This run uses the IHP SG13G2 PDK with a modified .lib file. The gates' delay, capacitance and power values were changed, so the results differ from those of the original IHP SG13G2. The other PDK files (.lef, .gds, wire RC) are unchanged.

### config.mk
export PLATFORM = ihp-sg13g2
export DESIGN_NAME = dispmux8_ctl
export DESIGN_NICKNAME = d
export VERILOG_FILES = /design/src/rtl/dispmux8_ctl.sv
export SDC_FILE = /design/constraint.sdc
export NUM_CORES = 1
export LEC_CHECK = 0
export BUFFER_PORTS_ARGS = -buffer_cell sg13g2_buf_2
export CAP_MARGIN = 0
export CORE_MARGIN = 24
export CORE_UTILIZATION = 33
export CTS_CLUSTER_SIZE = 8
export DETAILED_ROUTE_END_ITERATION = 8
export LIB_FILES = /design/modified/sg13g2_stdcell_typ_1p20V_25C.lib
export SETUP_SLACK_MARGIN = 0.05
export SLEW_MARGIN = 20
export SYNTH_ARGS = -nofsm -noshare
export SYNTH_HDL_FRONTEND = slang
export SYNTH_SLANG_ARGS = --single-unit
### constraint.sdc
create_clock -name clk -period 1.35 [get_ports clk]
set_input_delay 0.27 -clock clk [delete_from_list [all_inputs] [get_ports clk]]
set_output_delay 0.27 -clock clk [all_outputs]
set_load 0.05 [all_outputs]
### src/rtl/dispmux8_ctl.sv
// Eight-digit seven-segment scan controller: steps through d0..d7 with a
// fixed per-digit dwell, blanking all anodes at the start of each dwell.
module dispmux8_ctl #(
  parameter int CLKFREQ      = 100_000_000,
  parameter int RATE         = 1000,
  parameter int BLANK_CYCLES = 16
) (
  input  logic       clk,
  input  logic       rst_n,
  input  logic [6:0] d0,
  input  logic [6:0] d1,
  input  logic [6:0] d2,
  input  logic [6:0] d3,
  input  logic [6:0] d4,
  input  logic [6:0] d5,
  input  logic [6:0] d6,
  input  logic [6:0] d7,
  input  logic [7:0] en_mask,
  output logic [6:0] dcode,
  output logic [7:0] an_n,
  output logic       frame_tick
);

  localparam int DIV   = CLKFREQ / RATE;
  localparam int CNT_W = (DIV > 2) ? $clog2(DIV) : 1;
  localparam logic [CNT_W-1:0] CNT_MAX   = CNT_W'(DIV - 1);
  localparam logic [CNT_W-1:0] BLANK_END = CNT_W'(BLANK_CYCLES);

  if (DIV < 2 || BLANK_CYCLES >= DIV) begin : g_param_check
    $error("dispmux8_ctl: need CLKFREQ/RATE >= 2 and BLANK_CYCLES < CLKFREQ/RATE");
  end

  logic [CNT_W-1:0] cnt;
  logic [2:0]       sel;
  logic [6:0]       d_sel;
  logic             dwell_end;
  logic             blank;

  assign dwell_end = (cnt == CNT_MAX);
  // With BLANK_CYCLES = 0 the comparison is never true, so SHOW is permanent.
  assign blank     = (cnt < BLANK_END);

  always_comb begin
    d_sel = d0;
    case (sel)
      3'd1:    d_sel = d1;
      3'd2:    d_sel = d2;
      3'd3:    d_sel = d3;
      3'd4:    d_sel = d4;
      3'd5:    d_sel = d5;
      3'd6:    d_sel = d6;
      3'd7:    d_sel = d7;
      default: d_sel = d0;
    endcase
  end

  // Scan state and registered outputs; dcode tracks sel even while blanked so
  // the code has settled before the anode turns on.
  always_ff @(posedge clk or negedge rst_n) begin
    if (!rst_n) begin
      cnt        <= '0;
      sel        <= 3'd0;
      dcode      <= 7'd0;
      an_n       <= 8'hFF;
      frame_tick <= 1'b0;
    end else begin
      cnt        <= dwell_end ? '0 : cnt + CNT_W'(1);
      sel        <= dwell_end ? sel + 3'd1 : sel;
      dcode      <= d_sel;
      an_n       <= (blank || !en_mask[sel]) ? 8'hFF : ~(8'b1 << sel);
      frame_tick <= (sel == 3'd7) && dwell_end;
    end
  end

endmodule

### ihp-sg13g2_excerpts/config.mk
# From ihp-sg13g2/config.mk (excerpt)
# The design's config.mk overrides what is set with ?=.
export DONT_USE_CELLS += \
sg13g2_lgcp_1 \
sg13g2_sighold \
sg13g2_slgcp_1 \
sg13g2_dfrbp_2
export IO_PLACER_V ?= Metal2
export IO_PLACER_H ?= Metal3
export MIN_ROUTING_LAYER    ?= Metal2
export MAX_ROUTING_LAYER    ?= Metal5
### ihp-sg13g2_excerpts/tech.lef
# From ihp-sg13g2/lef/sg13g2_tech.lef (excerpt)
LAYER Metal2
  TYPE ROUTING ;
  DIRECTION VERTICAL ;
  PITCH 0.48 ;
  WIDTH 0.20 ;
END Metal2
LAYER Metal3
  TYPE ROUTING ;
  DIRECTION HORIZONTAL ;
  PITCH 0.42 ;
  WIDTH 0.20 ;
END Metal3
LAYER Metal4
  TYPE ROUTING ;
  DIRECTION VERTICAL ;
  PITCH 0.48 ;
  WIDTH 0.20 ;
END Metal4
LAYER Metal5
  TYPE ROUTING ;
  DIRECTION HORIZONTAL ;
  PITCH 0.42 ;
  WIDTH 0.20 ;
END Metal5
# From ihp-sg13g2/lef/sg13g2_stdcell.lef (excerpt)
SITE CoreSite
  CLASS CORE ;
  SIZE 0.48 BY 3.78 ;
END CoreSite
### ihp-sg13g2_excerpts/setRC.tcl
# From ihp-sg13g2/setRC.tcl (excerpt)
# kohm/um and pF/um, for estimates until the routed wires are extracted.
set_layer_rc -layer Metal2 -resistance 2.53519E-03 -capacitance 1.69121E-04
set_layer_rc -layer Metal3 -resistance 1.54329E-03 -capacitance 1.82832E-04
set_layer_rc -layer Metal4 -resistance 6.31424E-04 -capacitance 1.66454E-04
set_layer_rc -layer Metal5 -resistance 6.84051E-04 -capacitance 8.57431E-05
set_wire_rc -signal -resistance 2.07259E-03 -capacitance 1.73072E-04
set_wire_rc -clock -resistance 2.48603E-03 -capacitance 1.44812E-04
### ihp-sg13g2_excerpts/modified/cells.lib
/* modified .lib: these are not the original PDK's values */
/* Excerpt of the modified library that the flow read. Cells: for some kinds of gate, the type with
   the most total area after synthesis of run 1. It also covers part of the worst setup path after
   synthesis of run 1. Some of that path's arcs have their delay table, with only the index points
   near the path's slews and loads. Where several tables fit an arc's edges, the slowest sets its
   delay; tables that set no delay on this path are left out. The other tables are samples, cut to
   their first index points. Everything else is left out. */
/* /design/modified/sg13g2_stdcell_typ_1p20V_25C.lib (modified) */
library (sg13g2_stdcell_typ_1p20V_25C) {
  delay_model : table_lookup;
  capacitive_load_unit (1,pf);
  leakage_power_unit : "1pW";
  time_unit : "1ns";
  voltage_unit : "1V";
  nom_voltage : 1.2;
  power_lut_template (POWER_7x7ds1) {
    variable_1 : input_transition_time;
    variable_2 : total_output_net_capacitance;
  }
  lu_table_template (TIMING_DELAY_7x7ds1) {
    variable_1 : input_net_transition;
    variable_2 : total_output_net_capacitance;
  }
  power_lut_template (passive_POWER_7x1ds1) {
    variable_1 : input_transition_time;
  }
  cell (sg13g2_a221oi_1) {
    area : 14.5152;
    cell_leakage_power : 301.505;
    pin (Y) {
      direction : "output";
      function : "!((A1*A2)+(B1*B2)+C1)";
      timing () {
        related_pin : "A1";
        timing_sense : negative_unate;
        timing_type : combinational;
        cell_rise (TIMING_DELAY_7x7ds1) {
          index_1 ("0.0186, 0.0966");
          index_2 ("0.001, 0.0234, 0.039");
          values ( \
            "0.109994, 0.316571, 0.458269", \
            "0.139191, 0.347934, 0.489984" \
          );
        }
      }
    }
    pin (A1) {
      direction : "input";
      capacitance : 0.00418284;
    }
    pin (A2) {
      direction : "input";
      capacitance : 0.00423348;
    }
    pin (B1) {
      direction : "input";
      capacitance : 0.00412359;
    }
    pin (B2) {
      direction : "input";
      capacitance : 0.00425903;
    }
    pin (C1) {
      direction : "input";
      capacitance : 0.00402682;
    }
  }
  cell (sg13g2_and4_1) {
    area : 14.5152;
    cell_leakage_power : 331.162;
    pin (X) {
      direction : "output";
      function : "(A*B*C*D)";
      timing () {
        related_pin : "A";
        timing_sense : positive_unate;
        timing_type : combinational;
        cell_rise (TIMING_DELAY_7x7ds1) {
          index_1 ("0.0186, 0.0966, 0.174");
          index_2 ("0.001, 0.0234");
          values ( \
            "0.0762346, 0.131755", \
            "0.0963862, 0.152367", \
            "0.112845, 0.16944" \
          );
        }
      }
    }
    pin (A) {
      direction : "input";
      capacitance : 0.00336507;
    }
    pin (B) {
      direction : "input";
      capacitance : 0.00354402;
    }
    pin (C) {
      direction : "input";
      capacitance : 0.00353749;
    }
    pin (D) {
      direction : "input";
      capacitance : 0.00354879;
    }
  }
  cell (sg13g2_buf_2) {
    area : 9.072;
    cell_leakage_power : 475.648;
    pin (X) {
      direction : "output";
      function : "A";
      timing () {
        related_pin : "A";
        timing_sense : positive_unate;
        timing_type : combinational;
        cell_rise (TIMING_DELAY_7x7ds1) {
          index_1 ("0.0186, 0.0966");
          index_2 ("0.001, 0.0468");
          values ( \
            "0.0515828, 0.116106", \
            "0.0860277, 0.151545" \
          );
        }
      }
    }
    pin (A) {
      direction : "input";
      capacitance : 0.00267165;
    }
  }
  cell (sg13g2_dfrbpq_1) {
    area : 48.9888;
    cell_leakage_power : 872.982;
    pin (Q) {
      direction : "output";
      function : "IQ";
      timing () {
        related_pin : "CLK";
        timing_sense : non_unate;
        timing_type : rising_edge;
        cell_fall (TIMING_DELAY_7x7ds1) {
          index_1 ("0.0186, 0.0966");
          index_2 ("0.0234, 0.039");
          values ( \
            "0.173568, 0.202297", \
            "0.204888, 0.23373" \
          );
        }
      }
    }
    pin (CLK) {
      direction : "input";
      capacitance : 0.00282507;
      internal_power () {
        rise_power (passive_POWER_7x1ds1) {
          index_1 ("0.0186, 0.0966");
          values ( \
            "0.00950025, 0.00916803" \
          );
        }
      }
    }
    pin (D) {
      direction : "input";
      capacitance : 0.00144801;
    }
    pin (RESET_B) {
      direction : "input";
      capacitance : 0.00518839;
    }
    ff (IQ,IQN) {
      clear : "RESET_B'";
      clocked_on : "CLK";
      next_state : "D";
    }
  }
  cell (sg13g2_inv_1) {
    area : 5.4432;
    cell_leakage_power : 95.1348;
    pin (Y) {
      direction : "output";
      function : "!(A)";
      timing () {
        related_pin : "A";
        timing_sense : negative_unate;
        timing_type : combinational;
        cell_rise (TIMING_DELAY_7x7ds1) {
          index_1 ("0.0186, 0.0966");
          index_2 ("0.001, 0.0234");
          values ( \
            "0.0211816, 0.0874438", \
            "0.0410284, 0.1312" \
          );
        }
      }
    }
    pin (A) {
      direction : "input";
      capacitance : 0.00372769;
    }
  }
  cell (sg13g2_mux2_1) {
    area : 18.144;
    cell_leakage_power : 369.509;
    pin (X) {
      direction : "output";
      function : "(!S*A0)+(S*A1)";
      timing () {
        related_pin : "A0";
        timing_sense : positive_unate;
        timing_type : combinational;
        cell_rise (TIMING_DELAY_7x7ds1) {
          index_1 ("0.0186, 0.0966, 0.174");
          index_2 ("0.001, 0.0234, 0.039");
          values ( \
            "0.0863164, 0.163473, 0.211971", \
            "0.125117, 0.202637, 0.251241", \
            "0.151521, 0.230016, 0.278776" \
          );
        }
      }
      internal_power () {
        related_pin : "S";
        rise_power (POWER_7x7ds1) {
          index_1 ("0.0186, 0.0966, 0.174");
          index_2 ("0.001, 0.0234");
          values ( \
            "0.00671681, 0.00699845", \
            "0.00664922, 0.00691658", \
            "0.00662613, 0.0068411" \
          );
        }
      }
    }
    pin (A0) {
      direction : "input";
      capacitance : 0.00328105;
    }
    pin (A1) {
      direction : "input";
      capacitance : 0.00340384;
    }
    pin (S) {
      direction : "input";
      capacitance : 0.00595937;
    }
  }
  cell (sg13g2_nand4_1) {
    area : 10.8864;
    cell_leakage_power : 265.558;
    pin (Y) {
      direction : "output";
      function : "!(A*B*C*D)";
      timing () {
        related_pin : "B";
        timing_sense : negative_unate;
        timing_type : combinational;
        cell_fall (TIMING_DELAY_7x7ds1) {
          index_1 ("0.0966, 0.174");
          index_2 ("0.001, 0.0234, 0.039");
          values ( \
            "0.0786546, 0.227792, 0.327369", \
            "0.0935842, 0.252392, 0.352701" \
          );
        }
      }
    }
    pin (A) {
      direction : "input";
      capacitance : 0.00413428;
    }
    pin (B) {
      direction : "input";
      capacitance : 0.00433489;
    }
    pin (C) {
      direction : "input";
      capacitance : 0.00436186;
    }
    pin (D) {
      direction : "input";
      capacitance : 0.00431905;
    }
  }
  cell (sg13g2_nor2_1) {
    area : 7.2576;
    cell_leakage_power : 194.87;
    pin (Y) {
      direction : "output";
      function : "!(A+B)";
    }
    pin (A) {
      direction : "input";
      capacitance : 0.00416573;
    }
    pin (B) {
      direction : "input";
      capacitance : 0.00399911;
    }
  }
  cell (sg13g2_nor2_2) {
    area : 10.8864;
    pin (Y) {
      direction : "output";
      function : "!(A+B)";
      timing () {
        related_pin : "B";
        timing_sense : negative_unate;
        timing_type : combinational;
        cell_rise (TIMING_DELAY_7x7ds1) {
          index_1 ("0.0966, 0.174, 0.3294");
          index_2 ("0.001, 0.0234, 0.039");
          values ( \
            "0.047974, 0.123915, 0.16733", \
            "0.0577958, 0.1503, 0.197555", \
            "0.0714169, 0.190647, 0.248019" \
          );
        }
      }
    }
    pin (A) {
      direction : "input";
      capacitance : 0.00795055;
    }
    pin (B) {
      direction : "input";
      capacitance : 0.00767792;
    }
  }
  cell (sg13g2_nor4_2) {
    area : 21.7728;
    pin (Y) {
      direction : "output";
      function : "!(A+B+C+D)";
      timing () {
        related_pin : "A";
        timing_sense : negative_unate;
        timing_type : combinational;
        cell_rise (TIMING_DELAY_7x7ds1) {
          index_1 ("0.0186, 0.0966");
          index_2 ("0.001, 0.0468");
          values ( \
            "0.10342, 0.359086", \
            "0.127094, 0.383272" \
          );
        }
      }
    }
    pin (A) {
      direction : "input";
      capacitance : 0.00788967;
    }
    pin (B) {
      direction : "input";
      capacitance : 0.00783251;
    }
    pin (C) {
      direction : "input";
      capacitance : 0.00777072;
    }
    pin (D) {
      direction : "input";
      capacitance : 0.00758154;
    }
  }
  cell (sg13g2_o21ai_1) {
    area : 9.072;
    cell_leakage_power : 357.125;
    pin (Y) {
      direction : "output";
      function : "!((A1+A2)*B1)";
      timing () {
        related_pin : "A1";
        timing_sense : negative_unate;
        timing_type : combinational;
        cell_rise (TIMING_DELAY_7x7ds1) {
          index_1 ("0.0186, 0.0966");
          index_2 ("0.001, 0.0234, 0.039");
          values ( \
            "0.062831, 0.210209, 0.311125", \
            "0.0896274, 0.24067, 0.341852" \
          );
        }
      }
    }
    pin (A1) {
      direction : "input";
      capacitance : 0.00323669;
    }
    pin (A2) {
      direction : "input";
      capacitance : 0.00320698;
    }
    pin (B1) {
      direction : "input";
      capacitance : 0.00308124;
    }
  }
  cell (sg13g2_or2_1) {
    area : 9.072;
    cell_leakage_power : 271.152;
    pin (X) {
      direction : "output";
      function : "(A+B)";
      timing () {
        related_pin : "A";
        timing_sense : positive_unate;
        timing_type : combinational;
        cell_rise (TIMING_DELAY_7x7ds1) {
          index_1 ("0.0186, 0.0966, 0.174");
          index_2 ("0.001, 0.0234, 0.039");
          values ( \
            "0.0400204, 0.0868621, 0.1177", \
            "0.0664066, 0.11362, 0.144495", \
            "0.0834229, 0.131253, 0.162099" \
          );
        }
      }
    }
    pin (A) {
      direction : "input";
      capacitance : 0.00320937;
    }
    pin (B) {
      direction : "input";
      capacitance : 0.00298626;
    }
  }
  cell (sg13g2_xnor2_1) {
    area : 14.5152;
    cell_leakage_power : 477.179;
    pin (Y) {
      direction : "output";
      function : "!(A^B)";
      timing () {
        related_pin : "B";
        timing_sense : positive_unate;
        timing_type : combinational;
        when : "A";
        cell_rise (TIMING_DELAY_7x7ds1) {
          index_1 ("0.0186, 0.0966, 0.174");
          index_2 ("0.001, 0.0234");
          values ( \
            "0.0462889, 0.0917293", \
            "0.0682251, 0.11469", \
            "0.0827417, 0.129815" \
          );
        }
      }
      internal_power () {
        related_pin : "B";
        rise_power (POWER_7x7ds1) {
          index_1 ("0.0186, 0.0966, 0.174");
          index_2 ("0.001, 0.0234");
          values ( \
            "0.00922741, 0.00918906", \
            "0.00883627, 0.00901914", \
            "0.00884274, 0.00903531" \
          );
        }
      }
    }
    pin (A) {
      direction : "input";
      capacitance : 0.00798294;
    }
    pin (B) {
      direction : "input";
      capacitance : 0.0072254;
    }
  }
}
Results with the modified .lib:
Use of the excerpt's cells after synthesis of run 1.
Instances and area: dfrbpq_1 (number 36, total area 1763.6 um^2); xnor2_1 (number 13, total area 188.7 um^2); mux2_1 (number 9, total area 163.3 um^2); a221oi_1 (number 11, total area 159.7 um^2); and4_1 (number 7, total area 101.6 um^2); nor2_1 (number 13, total area 94.3 um^2); nand4_1 (number 7, total area 76.2 um^2); inv_1 (number 13, total area 70.8 um^2); nor4_2 (number 3, total area 65.3 um^2); o21ai_1 (number 6, total area 54.4 um^2); buf_2 (number 4, total area 36.3 um^2); or2_1 (number 3, total area 27.2 um^2); nor2_2 (number 1, total area 10.9 um^2); types not in the excerpt (18) (number 67, total area 698.1 um^2); total (number 193, total area 3510.4 um^2).

Slew, load and delay along the worst setup path after synthesis of run 1. OpenSTA, ideal clock, no wires.

Path kind: register -> register. Launch clock arrival: 0.0000 ns.

Arcs: dfrbpq_1 (timing arc CLK to Q, transitions rise to fall, input slew 0.0000 ns, fanout 5, output load 0.0241 pF, arc delay 0.1674 ns); nor4_2 (timing arc A to Y, transitions fall to rise, input slew 0.0670 ns, fanout 2, output load 0.0086 pF, arc delay 0.1609 ns); nand4_1 (timing arc B to Y, transitions rise to fall, input slew 0.1286 ns, fanout 4, output load 0.0228 pF, arc delay 0.2338 ns); nor2_2 (timing arc B to Y, transitions fall to rise, input slew 0.2272 ns, fanout 6, output load 0.0278 pF, arc delay 0.1784 ns); xnor2_1 (timing arc B to Y, transitions rise to rise, input slew 0.1530 ns, fanout 1, output load 0.0014 pF, arc delay 0.0797 ns).

Arrival time: 0.8203 ns. Required time: 1.2473 ns. Path slack: 0.4270 ns.

Results with the modified .lib:
==> results of run 1 <==
power groups by stage:
stage | combinational (mW) | sequential, mW | clock (mW)
finish | 0.139 | 1.23 | 0.566
global route | 0.149 | 1.23 | 0.627
CTS | 0.140 | 1.23 | 0.583
detailed placement | 0.140 | 1.25 | 0
global placement | 0.139 | 1.25 | 0
floorplan | 0.0223 | 1.26 | 0
cell type report:
class	instances	area, um2	share of cell area [%]
sequential	36	1764	39.82
inverter	14	78.02	1.762
timing repair buffer	97	861.8	19.46
multi-input combinational	133	1559	35.19
clock buffer	13	166.9	3.769
per-stage QoR:
step                hold WS [ns]  std cells  utilization (%)  setup WS (ns)
finish                    0.1842        293            43.87         0.3309
global route              0.1591        293            43.87         0.2441
CTS                       0.1716        293            43.87         0.3264
detailed placement        0.2377        280            42.22         0.3332
global placement          0.2328        280            42.22         0.3298
floorplan                 0.2228        193                -         0.4270
final timing paths:
kind                            endpoint  cells after the start  slack (ns)       start
min in group asynchronous        cnt[13]                      1        0.22       rst_n
max in group asynchronous         cnt[8]                      3        0.70       rst_n
worst max register to register  dcode[1]                      5        0.33      sel[0]
worst max-delay path            dcode[1]                      5        0.33      sel[0]
worst min-delay path             an_n[3]                      2        0.18  en_mask[3]
worst min register to register    cnt[3]                      1        0.25      cnt[3]
state kept, by name, indices dropped and copies added (netlist names):
signal and cells:
dcode 7, frame_tick 1, cnt 17, sel 3, an_n 8
layer usage:
layer	up-vias	share of wire, %
Metal1	932	-
Metal4	2	1.0
Metal2	798	53
Metal5	-	0.023
Metal3	19	46
cell usage after synthesis:
| cell | n | share of area, % |
|---|---|---|
| nor3_2 | 1 | 0.47 |
| o21ai_1 | 6 | 1.6 |
| buf_4 | 2 | 0.83 |
| nand3_1 | 3 | 0.78 |
| buf_1 | 3 | 0.62 |
| nor4_2 | 3 | 1.9 |
| and2_1 | 4 | 1.0 |
| nand2_1 | 8 | 1.7 |
| inv_1 | 13 | 2.0 |
| nand3b_1 | 1 | 0.36 |
| xor2_1 | 4 | 1.7 |
| and4_1 | 7 | 2.9 |
| mux2_1 | 9 | 4.7 |
| nand4_1 | 7 | 2.2 |
| a21o_1 | 3 | 1.1 |
| xnor2_1 | 13 | 5.4 |
| nor2b_1 | 7 | 1.8 |
| a221oi_1 | 11 | 4.5 |
| nand2b_1 | 1 | 0.26 |
| nor2_2 | 1 | 0.31 |
| or2_1 | 3 | 0.78 |
| dfrbpq_1 | 36 | 50 |
| nor3_1 | 3 | 0.78 |
| buf_8 | 1 | 0.67 |
| and3_1 | 4 | 1.4 |
| a22oi_1 | 12 | 3.7 |
| nor2_1 | 13 | 2.7 |
| buf_2 | 4 | 1.0 |
| nor4_1 | 4 | 1.2 |
| a21oi_1 | 5 | 1.3 |
| inv_2 | 1 | 0.21 |
critical path, cell delays in order, from the launching register on:
cell and delay (ns):
dfrbpq_1 0.19, buf_1 0.19, inv_2 0.17, a221oi_1 0.19, a21o_1 0.12, o21ai_1 0.05
logic make-up after synthesis:
group	after synthesis	synth area share, %
AOI/OAI and AO/OA	37	12.19
xor gates and xnor gates	17	7.029
buffers and inverters	24	5.375
DFF	36	50.24
muxes	9	4.652
and+or+nand+nor	70	20.52
==> impl_metrics.ini, run 1 <==
[detailed_routing]
metal2Wirelength_mm = 4.574
wl_metal3_mm = 3.910
via_per_inst = 5.976
drtIter0Drc = 80
via_count = 1751
drc = 0
wl_per_cell_um = 29.27
routed_wl_mm = 8.575
metal4_wirelength_um = 86
ant_nets = 0
drtPass1Iterations = 4

[placed_design]
placed_cell_area_mm2 = 0.004262
hpwl_mm = 7.119
io_buffers = 81
finalWeightedCongestion = 0.5582

[yosys]
avgSynthCellArea_um2 = 18.19
synth_cell_type_count = 31
ys_warn_count = 1
synth.cell_area_mm2 = 0.003511
syn_inst = 193
ys_seq_area_share_pct = 50.24
syn_nets = 259
synth_seq_cells = 36

[global_routing]
grt_pass1_wl_mm = 12.63
grt_max_degree = 9
grt_usage_pct = 5.254
grt_overflow = 0
gr-max-usage-layer = Metal2
use_metal2_pct = 12.82
grt_antenna_before_repair = 0
grtUsagemetal3_pct = 8.659
grt_pass1_vias = 1838
grt_use_metal4_pct = 0

[power]
vdd_drop_max_v = 0.001900
power_frac_seq_pct = 63.6
power.total_mw = 1.939
pwr_density_cell_mw_per_mm2 = 437.8
p_leak_nw = 1053
p_int_mw = 1.624
pwr-share-comb_pct = 7.2
swShare_pct = 16.19
p_switching_mw = 0.3140
power_frac_clock_pct = 29.2

[timing]
setup_viol = 0
final.setup_skew_ns = 0.006803
finalMaxSlewViolations = 0
rsz0062_at_grt = no
fin_crit_ns = 1.019
fin_crit_sh_pct = 75.49
drv_fanout = 0
slew_headroom_pct = 87.26
worst_pin_slew_ns = 0.3195
hold_viol = 0
fmax_mhz = 981.3
tns_ns = 0

[die]
die_h_um = 151.1
n_tap_cell = 0
dieArea_mm2 = 0.02284
rows = 26
die_w_um = 151.1
core_area_mm2 = 0.01010
initial_core_util_pct = 34.78
io_pins = 82

[clock_network]
cts_tree = built
clkLatencyLatePin_ns = 0.21
ctsResizeCount = 0
htreeDepth = 3
clk_pin_slew_ns = 0.04
cts_buffer_depth = 2
root_buffer = buf_4
cts_hold_buf = 0
cts_setup_buffers = 0
numCtsBuffers = 9
clock_sinks = 36

[final_layout]
layout_common_cells = buf_2 (87), dfrbpq_1 (36)
area_growth_pct = 26.15
layout_commonest_cell = buf_2
n_fill_cell = 638
nNetsFinal = 357
layout-drive-gt1-share_pct = 35.15
insertedDiodeCount = 0
final_area_mm2 = 0.004429

[worst_setup_path]
setup.worst_path.class = flip-flop to flip-flop
endpoint_kind = flip-flop
crit_fanout = 8
cp_data_required_time_ns = 1.45
cp-start-kind = flip-flop
critPathArrivalTime_ns = 1.12

[status]
outcome = completed

[run]
cap_violations = 0

[min_path]
worst_hold_path_type = primary input to flip-flop
(Power assumes the default switching activity.)
==> run 2: changes to the inputs <==
- clock period: 1.35 -> 0.8 ns (I/O delays scaled with it)
Results with the modified .lib:
==> run 2 against run 1 <==
Effect of this change: the flow now finishes with violations (setup timing); sequential cell count stayed put; cell count is 23% higher; wire length is 6.0% higher; combinational power is 70% higher; via count is 9.7% higher; clock skew is 0.0028 ns lower; global-route usage is 0.27 points higher; critical path depth stayed put; first-iteration DRC count is 39% higher; clock power is 82% higher; register-to-register slack worse by 0.40 ns; critical endpoint unchanged.
==> impl_metrics.ini, run 2 (synthesized netlist as in run 1, its figures left out) <==
[status]
outcome = complete, but fails checks
failed_checks = setup timing

[final_layout]
n_fill_cell = 583
insertedDiodeCount = 0
layout-drive-gt1-share_pct = 45.43
largest_reg_flops = 17
reg_top3 = cnt (17), an_n (8), dcode (7)
layout_common_cells = buf_2 (100), buf_1 (53), dfrbpq_1 (20)
fin_util_pct = 52.10
regMostFlops = cnt
finalNonFillerCells = 361
area_growth_pct = 49.82
nNetsFinal = 422
layout_commonest_cell = buf_2

[worst_setup_path]
r2r_setup_slack_ns = -0.07
worstSetupStartpoint = sel[2]
cp_cell_sequence = buf_8 -> mux2_1 -> a221oi_1 -> a21o_1 -> o21ai_1
crit_fanout = 7
critPathArrivalTime_ns = 0.97
ff2ff_path_depth = 5
rr_endpoint = dcode[1]
r2r-start = sel[2]
cpPeakStageDelay_ns = 0.18
cp_slowest_cell = dfrbpq_2
cp-start-kind = flip-flop
crit_path_end = dcode[1]
endpoint_kind = flip-flop
cp_data_required_time_ns = 0.90
setup.worst_path.class = flip-flop to flip-flop

[power]
p_leak_nw = 938.0
vdd_drop_max_v = 0.01776
pwr_density_cell_mw_per_mm2 = 637.6

[placed_design]
placed_cells = 333
hpwl_mm = 7.400
finalWeightedCongestion = 0.5658
io_buffers = 81

[global_routing]
grt_pass1_wl_mm = 13.54
grt_usage_pct = 5.522
grt_max_degree = 9
grt_overflow = 0
grt_antenna_before_repair = 0
grt_pass1_vias = 2056

[die]
core_area_mm2 = 0.01010
initial_core_util_pct = 34.78
dieArea_mm2 = 0.02284
die_h_um = 151.1
die_w_um = 151.1
io_pins = 82
n_tap_cell = 0
rows = 26

[clock_network]
cts_hold_buf = 0
clkLatencyLatePin_ns = 0.20
clk_pin_slew_ns = 0.04
cts_tree = built
root_buffer = buf_4
cts_buffer_depth = 2
numCtsBuffers = 9
clock_sinks = 36
htreeDepth = 3

[timing]
hold_viol = 0
rsz0062_at_grt = yes
fin_crit_sh_pct = 108.8
worst_pin_slew_ns = 0.2100
setup_viol = 16
final.setup_skew_ns = 0.004010
drv_fanout = 0
timing.final.ws_setup_ns = -0.07041
slew_headroom_pct = 91.63
fin_crit_ns = 0.8704
fmax_mhz = 1149
finalMaxSlewViolations = 0

[detailed_routing]
wl_per_cell_um = 25.18
metal2Wirelength_mm = 4.829
wl_metal3_mm = 4.177
routed_wl_mm = 9.091
ant_nets = 0
drtPass1Iterations = 6
drtIter0Drc = 111
via_count = 1920
drc = 0
metal4_wirelength_um = 84
via_per_inst = 5.319

[min_path]
worst_hold_path_type = primary input to flip-flop

[run]
cap_violations = 0
==> run 2: cell count changes in the layout (fill, tap and decap cells not counted), sizes merged <==
| cell | previous run | this run |
|---|---|---|
| buf | 110 | 178 |
==> run 2: timing repair <==
item / in CTS / in global routing
pin swaps: 13 / 14
gates resized for setup: 18 / 17
setup buffers: 8 / 5
setup endpoints to repair: 31 / 31
hold endpoints to repair: 0 / 0
==> run 2: how the worst min path moves through the flow <==
stage               start      end  cells after the start  slack, ns
2_1_floorplan      cnt[1]   cnt[1]                      1       0.22
3_3_place_gp       cnt[0]   cnt[4]                      2       0.28
3_5_place_dp       cnt[0]   cnt[4]                      2       0.29
4_1_cts        en_mask[1]  an_n[1]                      2       0.07
5_1_grt        en_mask[3]  an_n[3]                      2       0.05
6_report       en_mask[3]  an_n[3]                      2       0.08
==> run 2: layer usage <==
| metal | GRT usage [%] | vias up | share of wire, % |
|---|---|---|---|
| Metal1 | - | 1066 | - |
| Metal5 | 0 | - | 0 |
| Metal3 | 9.006 | 14 | 46 |
| Metal2 | 13.60 | 840 | 53 |
| Metal4 | 0 | 0 | 0.92 |
==> run 2: critical path, delay by kind of cell, from the launching register on <==
kind                   cells  cell delay (ns)
AO/OA/AOI/OAI              3             0.32
buffers and inverters      1             0.08
flip-flops                 1             0.18
multiplexers               1             0.17
==> run 2: metrics by stage <==
step	TNS, ns	worst slack, ns	instance area (um2)	hold slack [ns]	power (mW)
after global routing	-2.089	-0.1261	5260	0.05293	3.495
after CTS	-0.6005	-0.06522	5137	0.06852	3.379
after detailed placement	-0.7475	-0.09626	4790	0.2883	2.344
final	-0.5672	-0.07041	5260	0.08125	3.354
after floorplan	-0.8620	-0.1131	3654	0.2205	2.176
after global placement	-0.4065	-0.09844	4790	0.2802	2.342
==> run 2: layout make-up <==
class                   instances  area, um2  share of cell area (%)
clock buffers                  16      188.7                   3.587
inverters                      14      81.65                   1.552
multi-input cells             133       1649                   31.36
flip-flops and latches         36       1793                   34.08
repair buffers                162       1548                   29.42
==> run 2: report_power, final <==
group | internal, mW | total (mW) | switching [mW]
combinational | 0.124 | 0.236 | 0.112
clock | 0.583 | 1.03 | 0.448
sequential | 2.08 | 2.09 | 0.00305
total | 2.79 | 3.35 | 0.563
